==> src/rtl/axi_pkg.sv <==
// Shared AXI constants, response codes and default-slave FSM states.
// Imported by the default slave; no ports.
package axi_pkg;

  localparam int AXI_IDS_BITS  = 8;
  localparam int AXI_ADDR_BITS = 32;
  localparam int AXI_DATA_BITS = 32;
  localparam int AXI_LEN_BITS  = 4;

  localparam logic [1:0] OKAY   = 2'b00;
  localparam logic [1:0] DECERR = 2'b11;

  typedef enum logic [1:0] {
    IDLE  = 2'd0,
    RDATA = 2'd1,
    WDATA = 2'd2,
    WRESP = 2'd3
  } sd_state_t;

endpackage

==> src/rtl/axi_default_slave.sv <==
// AXI default slave: completes every unmapped access with DECERR.
// Ports: AR/R read channels, AW/W/B write channels, ACLK, ARESETn.
module axi_default_slave
  import axi_pkg::*;
#(
  parameter int ID_W   = AXI_IDS_BITS,
  parameter int ADDR_W = AXI_ADDR_BITS,
  parameter int DATA_W = AXI_DATA_BITS,
  parameter int LEN_W  = AXI_LEN_BITS
) (
  input  logic              ACLK,
  input  logic              ARESETn,
  input  logic [ID_W-1:0]   ARID_S,
  input  logic [ADDR_W-1:0] ARADDR_S,
  input  logic [LEN_W-1:0]  ARLEN_S,
  input  logic [2:0]        ARSIZE_S,
  input  logic [1:0]        ARBURST_S,
  input  logic              ARVALID_S,
  output logic              ARREADY_S,
  output logic [ID_W-1:0]   RID_S,
  output logic [DATA_W-1:0] RDATA_S,
  output logic [1:0]        RRESP_S,
  output logic              RLAST_S,
  output logic              RVALID_S,
  input  logic              RREADY_S,
  input  logic [ID_W-1:0]   AWID_S,
  input  logic [ADDR_W-1:0] AWADDR_S,
  input  logic [LEN_W-1:0]  AWLEN_S,
  input  logic [2:0]        AWSIZE_S,
  input  logic [1:0]        AWBURST_S,
  input  logic              AWVALID_S,
  output logic              AWREADY_S,
  input  logic [DATA_W-1:0] WDATA_S,
  input  logic [DATA_W/8-1:0] WSTRB_S,
  input  logic              WLAST_S,
  input  logic              WVALID_S,
  output logic              WREADY_S,
  output logic [ID_W-1:0]   BID_S,
  output logic [1:0]        BRESP_S,
  output logic              BVALID_S,
  input  logic              BREADY_S
);

  sd_state_t        state_q, state_d;
  logic [ID_W-1:0]  id_q, id_d;
  logic [LEN_W-1:0] len_q, len_d;
  logic [LEN_W-1:0] cnt_q, cnt_d;

  logic st_idle, st_rd, st_wd, st_wr;
  logic last_beat;

  // Address, size, burst and write payload are never inspected.
  logic unused_inputs;
  assign unused_inputs = ^{ARADDR_S, ARSIZE_S,
                           ARBURST_S, AWADDR_S,
                           AWLEN_S, AWSIZE_S,
                           AWBURST_S, WDATA_S,
                           WSTRB_S};

  assign st_idle = (state_q == IDLE);
  assign st_rd   = (state_q == RDATA);
  assign st_wd   = (state_q == WDATA);
  assign st_wr   = (state_q == WRESP);

  assign last_beat = (cnt_q == len_q);

  // Read wins a same-cycle AR/AW collision.
  assign ARREADY_S = st_idle;
  assign AWREADY_S = st_idle && !ARVALID_S;

  assign RVALID_S = st_rd;
  assign RID_S    = st_rd ? id_q : '0;
  assign RDATA_S  = '0;
  assign RRESP_S  = st_rd ? DECERR : OKAY;
  assign RLAST_S  = st_rd && last_beat;

  assign WREADY_S = st_wd;

  assign BVALID_S = st_wr;
  assign BID_S    = st_wr ? id_q : '0;
  assign BRESP_S  = st_wr ? DECERR : OKAY;

  always_comb begin
    state_d = state_q;
    id_d    = id_q;
    len_d   = len_q;
    cnt_d   = cnt_q;
    unique case (1'b1)
      st_idle: begin
        if (ARVALID_S) begin
          id_d    = ARID_S;
          len_d   = ARLEN_S;
          cnt_d   = '0;
          state_d = RDATA;
        end else if (AWVALID_S) begin
          id_d    = AWID_S;
          state_d = WDATA;
        end
      end
      st_rd: begin
        if (RREADY_S) begin
          // Counter stops at len, so it never wraps.
          if (last_beat) state_d = IDLE;
          else cnt_d = cnt_q + 1'b1;
        end
      end
      st_wd: begin
        // WLAST ends the burst whatever AWLEN said.
        if (WVALID_S && WLAST_S) state_d = WRESP;
      end
      st_wr: begin
        if (BREADY_S) state_d = IDLE;
      end
      default: state_d = IDLE;
    endcase
  end

  always_ff @(posedge ACLK or negedge ARESETn) begin
    if (!ARESETn) begin
      state_q <= IDLE;
      id_q    <= '0;
      len_q   <= '0;
      cnt_q   <= '0;
    end else begin
      state_q <= state_d;
      id_q    <= id_d;
      len_q   <= len_d;
      cnt_q   <= cnt_d;
    end
  end

endmodule

==> config.mk <==
export PLATFORM = ihp-sg13g2
export DESIGN_NAME = axi_default_slave
export DESIGN_NICKNAME = d
export VERILOG_FILES = /design/src/rtl/axi_pkg.sv /design/src/rtl/axi_default_slave.sv
export SDC_FILE = /design/constraint.sdc
export NUM_CORES = 1
export LEC_CHECK = 0
export ABC_CLOCK_PERIOD_IN_PS = 1950
export BUFFER_PORTS_ARGS = -buffer_cell sg13g2_buf_2
export CORE_ASPECT_RATIO = 0.7
export CORE_MARGIN = 25
export CORE_UTILIZATION = 35
export DETAILED_ROUTE_END_ITERATION = 10
export GPL_TIMING_DRIVEN = 0
export PLACE_DENSITY = 0.86
export SLEW_MARGIN = 20
export SYNTH_ARGS = -nofsm -noshare
export SYNTH_HDL_FRONTEND = slang
export SYNTH_SLANG_ARGS = --single-unit
==> constraint.sdc <==
create_clock -name ACLK -period 1.95 [get_ports ACLK]
set_clock_uncertainty 0.1 [all_clocks]
set_input_delay 0.195 -clock ACLK [delete_from_list [all_inputs] [get_ports ACLK]]
set_output_delay 0.195 -clock ACLK [all_outputs]
set_load 0.02 [all_outputs]
==> impl_metrics.env, run 1 <==
export IMPL_rr_endpoint="id_q[6]$_DFFE_PN0P_"
export IMPL_combPwrFrac_pct=44.5
export IMPL_hold_ws_ns=0.0819
export IMPL_p_int_mw=1.16
export IMPL_cp_start_kind="flop"
export IMPL_htree_num_levels=2
export IMPL_fill_cells=377
export IMPL_die_w_um=145
export IMPL_post_route_period_util_pct=81.0
export IMPL_path_common_cell="buf_1"
export IMPL_drc=0
export IMPL_final_cell_mix="buf_2, buf_1, tielo"
export IMPL_p_sw_share_pct=35.4
export IMPL_cts_tree="done"
export IMPL_initial_utilization_pct=36.6
export IMPL_antenna_found_initial=0
export IMPL_cts_root_buf="buf_4"
export IMPL_min_from="BREADY_S"
export IMPL_outcome="finished, final reports clean"
export IMPL_cts_hold_buf=0
export IMPL_final_max_slew_violation_count=0
export IMPL_path_buf_inv=5
export IMPL_wl_metal4_um=102
export IMPL_fanout_violations=0
export IMPL_cts_buffer_depth=2
export IMPL_yosys_top_cells_area="dfrbpq_1, buf_1, and2_1"
export IMPL_hold_path_depth=2
export IMPL_seqPwrFrac_pct=45.4
export IMPL_antenna_left=0
export IMPL_drv_cap=0
export IMPL_rows=17
export IMPL_final_common_cell="buf_2"
export IMPL_clk_latency_ns=0.18
export IMPL_slew_headroom_pct=89.1
export IMPL_pwr_share_clk_pct=10.2
export IMPL_drive_gt1_share_pct=23.0
export IMPL_hp_class="in -> reg"
export IMPL_critPathCaptureType="primary output"
export IMPL_ys_warn_count=1
export IMPL_syn_cell_area_um2=2220
export IMPL_overflow=0
export IMPL_cp_slowest_cell="dfrbpq_1"
export IMPL_postCtsSetupBuffers=0
export IMPL_min_period_ns=1.58
export IMPL_wl_metal3_mm=3.13
export IMPL_critPathArrivalTime_ns=1.28
export IMPL_grt_pass1_vias=1330
export IMPL_critical_path_required_ns=1.65
export IMPL_fmax_ghz=0.633
export IMPL_finalNetCount=412
export IMPL_grt_start_max_net_pins=9
export IMPL_wl_per_cell_um=24.5
export IMPL_clk_pin_slew_ns=0.04
export IMPL_p_total_mw=1.80
export IMPL_crit_chain="buf_2 -> buf_1 -> and2_1 -> buf_1 -> buf_1 -> and2_1 -> buf_2"
export IMPL_post_place_cells=263
export IMPL_avgSynthCellArea_um2=13.3
export IMPL_cts_sinks=18
export IMPL_viasPerCell=4.64
export IMPL_io_pins=200
export IMPL_hold_viol=0
export IMPL_drt_iter0_drc=98
export IMPL_io_buffer_count=53
export IMPL_path_delay_family="buffers and inverters"
export IMPL_fp_dieH_um=117
export IMPL_setup_tns_ns=0
export IMPL_grt_usage_pct=5.15
export IMPL_synth_seq_cells=18
export IMPL_finalSetupViolCount=0
export IMPL_syn_to_final_growth_pct=39.4
export IMPL_core_area_um2=6080
export IMPL_metal2_length_mm=3.37
export IMPL_ys_seq_area_share_pct=39.6
export IMPL_gp_congestion=0.581
export IMPL_reg2reg_from="state_q[1]$_DFFE_PN0P_"
export IMPL_ff2ff_setup_slack_ns=0.65
export IMPL_crit_type="reg -> out"
export IMPL_min_to="state_q[0]$_DFFE_PN0P_"
export IMPL_vias=1252
export IMPL_detailed_place_hpwl_mm=5.89
export IMPL_numCtsBuffers=5
export IMPL_fp_dieArea_um2=17000
export IMPL_cts_resized_gates=0
export IMPL_vdd_drop_max_uv=7190
export IMPL_rsz0062_at_grt="no"
export IMPL_critPathMaxStageDelay_ns=0.22
export IMPL_reg2reg_depth=8
export IMPL_postLayoutCoreUtil_pct=51.0
export IMPL_firstDrtPassIters=4
export IMPL_yosysUniqueCellTypes=24
export IMPL_synthCells=167
export IMPL_n_antenna_cell=0
export IMPL_power_leakage_nw=199
export IMPL_tap_cells=0
export IMPL_tightest_slew_ns=0.275
export IMPL_routed_wl_mm=6.61
export IMPL_final_cells=270
export IMPL_p_switching_mw=0.637
export IMPL_p_per_area_nw_per_um2=579
export IMPL_yosysTopAreaCell="dfrbpq_1"
export IMPL_grt_pass1_wl_mm=9.61
export IMPL_crit_fanout=8
export IMPL_synth_top_cell_area_share_pct=39.6
==> power by group through the flow <==
stage / clock, mW / combinational [mW] / sequential (mW)
3_5_place_dp: 0 / 0.797 / 0.820
4_1_cts: 0.186 / 0.795 / 0.816
2_1_floorplan: 0 / 0.528 / 0.795
6_report: 0.183 / 0.799 / 0.815
5_1_grt: 0.201 / 0.876 / 0.836
3_3_place_gp: 0 / 0.737 / 0.820
==> registers in the layout (all words and copies together), names as in the netlist <==
name,cells
len_q,4
state_q,2
id_q,8
cnt_q,4
==> worst register-to-register path: cells and delay by family (launching register included) <==
family | cells | stage delay [ns]
and+or+nand+nor | 2 | 0.19
buffers and inverters | 4 | 0.60
DFF | 1 | 0.19
AOI/OAI and AO/OA | 2 | 0.10
==> cell usage after synthesis, drive strengths merged <==
master	number
a221oi	2
nor4	4
a21oi	9
dfrbpq	18
nor2	2
nand4	1
o21ai	16
nor3	2
and2	28
mux2	4
or2	1
nand2	15
nor2b	2
nand3	5
or4	2
buf	42
xor2	4
nand2b	2
inv	5
a21o	2
tielo	1
==> cell type report <==
| cell class | instances | area (um2) | share of cell area, % |
|---|---|---|---|
| clock inverters | 2 | 10.9 | 0.351 |
| tie cells | 32 | 232 | 7.49 |
| plain buffers | 42 | 316 | 10.2 |
| flip-flops and latches | 18 | 882 | 28.4 |
| repair buffers | 65 | 568 | 18.3 |
| clock buffers | 5 | 72.6 | 2.34 |
| inverters | 5 | 27.2 | 0.878 |
| multi-input cells | 101 | 992 | 32.0 |
==> through the flow <==
step	cell area, um2	setup WS, ns
6_report	3100	0.371
5_1_grt	3100	0.269
4_1_cts	3100	0.379
3_5_place_dp	3020	0.587
3_3_place_gp	2930	0.775
2_1_floorplan	2450	0.882
==> layer usage <==
metal,vias up,global-route usage [%],part of all wire [%]
Metal1,706,-,-
Metal2,526,11.9,51
Metal3,20,9.03,47
Metal4,0,0,1.5
Metal5,-,0,0
==> worst max path at each step <==
| stage | to | slack (ns) | cells after the start | startpoint |
|---|---|---|---|---|
| 2_1_floorplan | BID_S[0] | 0.88 | 4 | state_q[0]$_DFFE_PN0P_ |
| 3_3_place_gp | BID_S[6] | 0.78 | 5 | state_q[0]$_DFFE_PN0P_ |
| 3_5_place_dp | BID_S[5] | 0.59 | 7 | state_q[0]$_DFFE_PN0P_ |
| 4_1_cts | BID_S[5] | 0.38 | 7 | state_q[0]$_DFFE_PN0P_ |
| 5_1_grt | BID_S[5] | 0.27 | 7 | state_q[0]$_DFFE_PN0P_ |
| 6_report | BID_S[5] | 0.37 | 7 | state_q[0]$_DFFE_PN0P_ |
==> cell families (layout without fill, tap and decap cells) <==
family                 after synthesis  count (layout)  synth area share, %
other                                1              32                0.326
flip-flops                          18              18                 39.6
buffers and inverters               47             119                 15.4
multiplexers                         4               4                 3.26
AND/OR/NAND/NOR                     64              64                 26.1
AO/OA/AOI/OAI                       29              29                 12.6
XOR/XNOR                             4               4                 2.61
(Power assumes the default switching activity.)
==> run 2, diff against run 1 <==
Settings changed: ABC_AREA set to 1, ABC_CLOCK_PERIOD_IN_PS 1950 to 1400, CORE_UTILIZATION 35 to 29, PLACE_DENSITY 0.86 to 0.76.
Clock period 1.95 ns to 1.4 ns, I/O delays scaled along.
==> run 2 against run 1 <==
Net effect: flip-flop and latch count did not move; critical path depth increased by 1; clock power up 45%; via count decreased by 6.7%; first-iteration DRC count shrank 65%; sequential share of layout area grew 0.62 points; routed wire length down 5.5%; non-clock buffer count is 7 lower; register-to-register slack got worse by 0.47 ns; cell count increased by 0.74%; power rose by 35%; utilization decreased by 7.7 points; critical endpoint is now RLAST_S; largest cell class unchanged; highest routed layer unchanged.
==> impl_metrics.env, run 2 <==
export IMPL_drv_cap=0
export IMPL_post_place_cells=265
export IMPL_postLayoutCoreUtil_pct=43.3
export IMPL_final_cells=272
export IMPL_crit_fanout=8
export IMPL_cp_start_kind="flop"
export IMPL_grt_pass1_wl_mm=9.35
export IMPL_cts_sinks=18
export IMPL_p_per_area_nw_per_um2=799
export IMPL_fill_cells=478
export IMPL_clk_pin_slew_ns=0.04
export IMPL_yosysUniqueCellTypes=20
export IMPL_fp_dieArea_um2=18900
export IMPL_n_antenna_cell=0
export IMPL_largest_reg_flops=8
export IMPL_critPathMaxStageDelay_ns=0.22
export IMPL_finalSetupViolCount=0
export IMPL_ys_warn_count=1
export IMPL_cts_root_buf="buf_4"
export IMPL_ys_seq_area_share_pct=40.3
export IMPL_antenna_left=0
export IMPL_clk_latency_ns=0.19
export IMPL_antenna_found_initial=0
export IMPL_setup_tns_ns=0
export IMPL_critPathCaptureType="primary output"
export IMPL_io_buffer_count=53
export IMPL_vias=1168
export IMPL_reg2reg_depth=8
export IMPL_synth_seq_cells=18
export IMPL_viasPerCell=4.29
export IMPL_crit_type="reg -> out"
export IMPL_post_route_period_util_pct=92.5
export IMPL_drc=0
export IMPL_dpl_instance_area_um2=2950
export IMPL_synth_top_cell_area_share_pct=40.3
export IMPL_power_leakage_nw=258
export IMPL_detailed_place_hpwl_mm=5.44
export IMPL_grt_start_max_net_pins=9
export IMPL_wl_per_cell_um=22.9
export IMPL_fanout_violations=0
export IMPL_final_common_cell="buf_2"
export IMPL_io_pins=200
export IMPL_hold_viol=0
export IMPL_fmax_ghz=0.772
export IMPL_final_max_slew_violation_count=0
export IMPL_vdd_drop_max_uv=9560
export IMPL_top_regs="id_q: 8 flops, cnt_q: 4 flops, len_q: 4 flops"
export IMPL_slew_headroom_pct=90.6
export IMPL_core_area_um2=7020
export IMPL_gp_congestion=0.538
export IMPL_tightest_slew_ns=0.235
export IMPL_seq_area_um2=884
export IMPL_htree_num_levels=2
export IMPL_rows=18
export IMPL_die_w_um=154
export IMPL_regMostFlops="id_q"
export IMPL_fp_dieH_um=123
export IMPL_critical_path_required_ns=1.16
export IMPL_cts_buffer_depth=2
export IMPL_design_area_um2=3040
export IMPL_tap_cells=0
export IMPL_path_common_cell="buf_2"
export IMPL_grt_pass1_vias=1261
export IMPL_syn_cell_area_um2=2190
export IMPL_cp_startpoint="state_q[1]$_DFFE_PN0P_"
export IMPL_crit_chain="inv_4 -> nand2_2 -> buf_2 -> inv_4 -> buf_2 -> nand2_1 -> inv_1 -> buf_2"
export IMPL_cts_tree="done"
export IMPL_synth_most_common_cell="buf_1"
export IMPL_cp_slowest_cell="dfrbpq_1"
export IMPL_avgSynthCellArea_um2=12.6
export IMPL_drive_gt1_share_pct=25.7
export IMPL_postCtsSetupBuffers=0
export IMPL_critPathArrivalTime_ns=1.06
export IMPL_firstDrtPassIters=4
export IMPL_final_cell_mix="buf_2, buf_1, tielo"
export IMPL_multi_input_area_um2=911
export IMPL_syn_to_final_growth_pct=39.0
export IMPL_grt_usage_pct=4.62
export IMPL_hp_class="in -> async"
export IMPL_min_period_ns=1.30
export IMPL_rsz0062_at_grt="no"
export IMPL_yosysTopAreaCell="dfrbpq_1"
export IMPL_yosys_top_cells_area="dfrbpq_1, buf_1, nor2_1"
export IMPL_drt_iter0_drc=34
export IMPL_routed_wl_mm=6.24
export IMPL_numCtsBuffers=5
export IMPL_reg2reg_from="state_q[1]$_DFFE_PN0P_"
export IMPL_outcome="finished, final reports clean"
export IMPL_synthCells=173
export IMPL_finalNetCount=414
export IMPL_yosys_most_used_dff="dfrbpq_1"
export IMPL_synthTopCellsByCount="buf_1, nor2_1, dfrbpq_1, nand2_1, o21ai_1"
export IMPL_overflow=0
export IMPL_initial_utilization_pct=31.2
run 2: kinds of logic (layout without fill, tap and decap cells):
| logic type | count (synthesis) | after routing | share of synthesized area (%) |
|---|---|---|---|
| and+or+nand+nor | 68 | 68 | 25.0 |
| DFF | 18 | 18 | 40.3 |
| muxes | 4 | 4 | 3.32 |
| xor gates and xnor gates | 5 | 5 | 3.32 |
| AOI/OAI and AO/OA | 24 | 24 | 10.0 |
| other | 1 | 32 | 0.332 |
| buffers and inverters | 53 | 121 | 17.7 |
run 2: critical path: cells and delay by family (launching register included):
kind                   cells  cell delay (ns)
buffers and inverters      6             0.48
flip-flops                 1             0.22
AND/OR/NAND/NOR            2             0.15
run 2: metrics by stage:
stage	setup slack, ns	power (mW)	hold WS, ns
final	0.105	2.43	0.0384
after global routing	0.0227	2.61	0.0261
after CTS	0.0617	2.45	0.0330
after detailed placement	0.0434	2.17	0.194
after global placement	0.301	2.13	0.195
after floorplan	0.401	1.78	0.137
run 2: final timing paths:
check / slack, ns / endpoint
min in group ACLK: 0.04 / len_q[1]$_DFFE_PN0P_
worst min register to register: 0.21 / id_q[7]$_DFFE_PN0P_
worst max-delay path: 0.10 / RLAST_S
worst max register to register: 0.18 / cnt_q[0]$_DFFE_PN0P_
max in group asynchronous: 0.58 / cnt_q[3]$_DFFE_PN0P_
worst min-delay path: 0.04 / id_q[6]$_DFFE_PN0P_
run 2: metal layers:
| metal | share of wire [%] | wire [um] | track usage (%) | up-vias |
|---|---|---|---|---|
| Metal3 | 43 | 2680 | 7.19 | 8 |
| Metal5 | 0 | 0 | 0 | - |
| Metal1 | - | - | - | 682 |
| Metal2 | 56 | 3500 | 11.8 | 478 |
| Metal4 | 0.88 | 55 | 0 | 0 |
run 2: cell type report:
cell class / count / area share, %
tie: 32 / 7.64
clock buffer: 5 / 2.39
multi-input combinational: 101 / 30.0
inverter: 14 / 2.86
timing repair buffer: 61 / 17.8
clock inverter: 2 / 0.358
sequential: 18 / 29.1
buffer: 39 / 9.90
run 2: power by group:
part | total [mW] | internal (mW) | switching, mW
sequential | 1.07 | 0.982 | 0.0918
combinational | 1.09 | 0.445 | 0.647
clock | 0.265 | 0.136 | 0.129
total | 2.43 | 1.56 | 0.868
run 2: repair_timing:
item | CTS | global route
setup endpoints to repair | 1 | 1
gates resized for setup | 2 | 1
hold buffers | 0 | 0
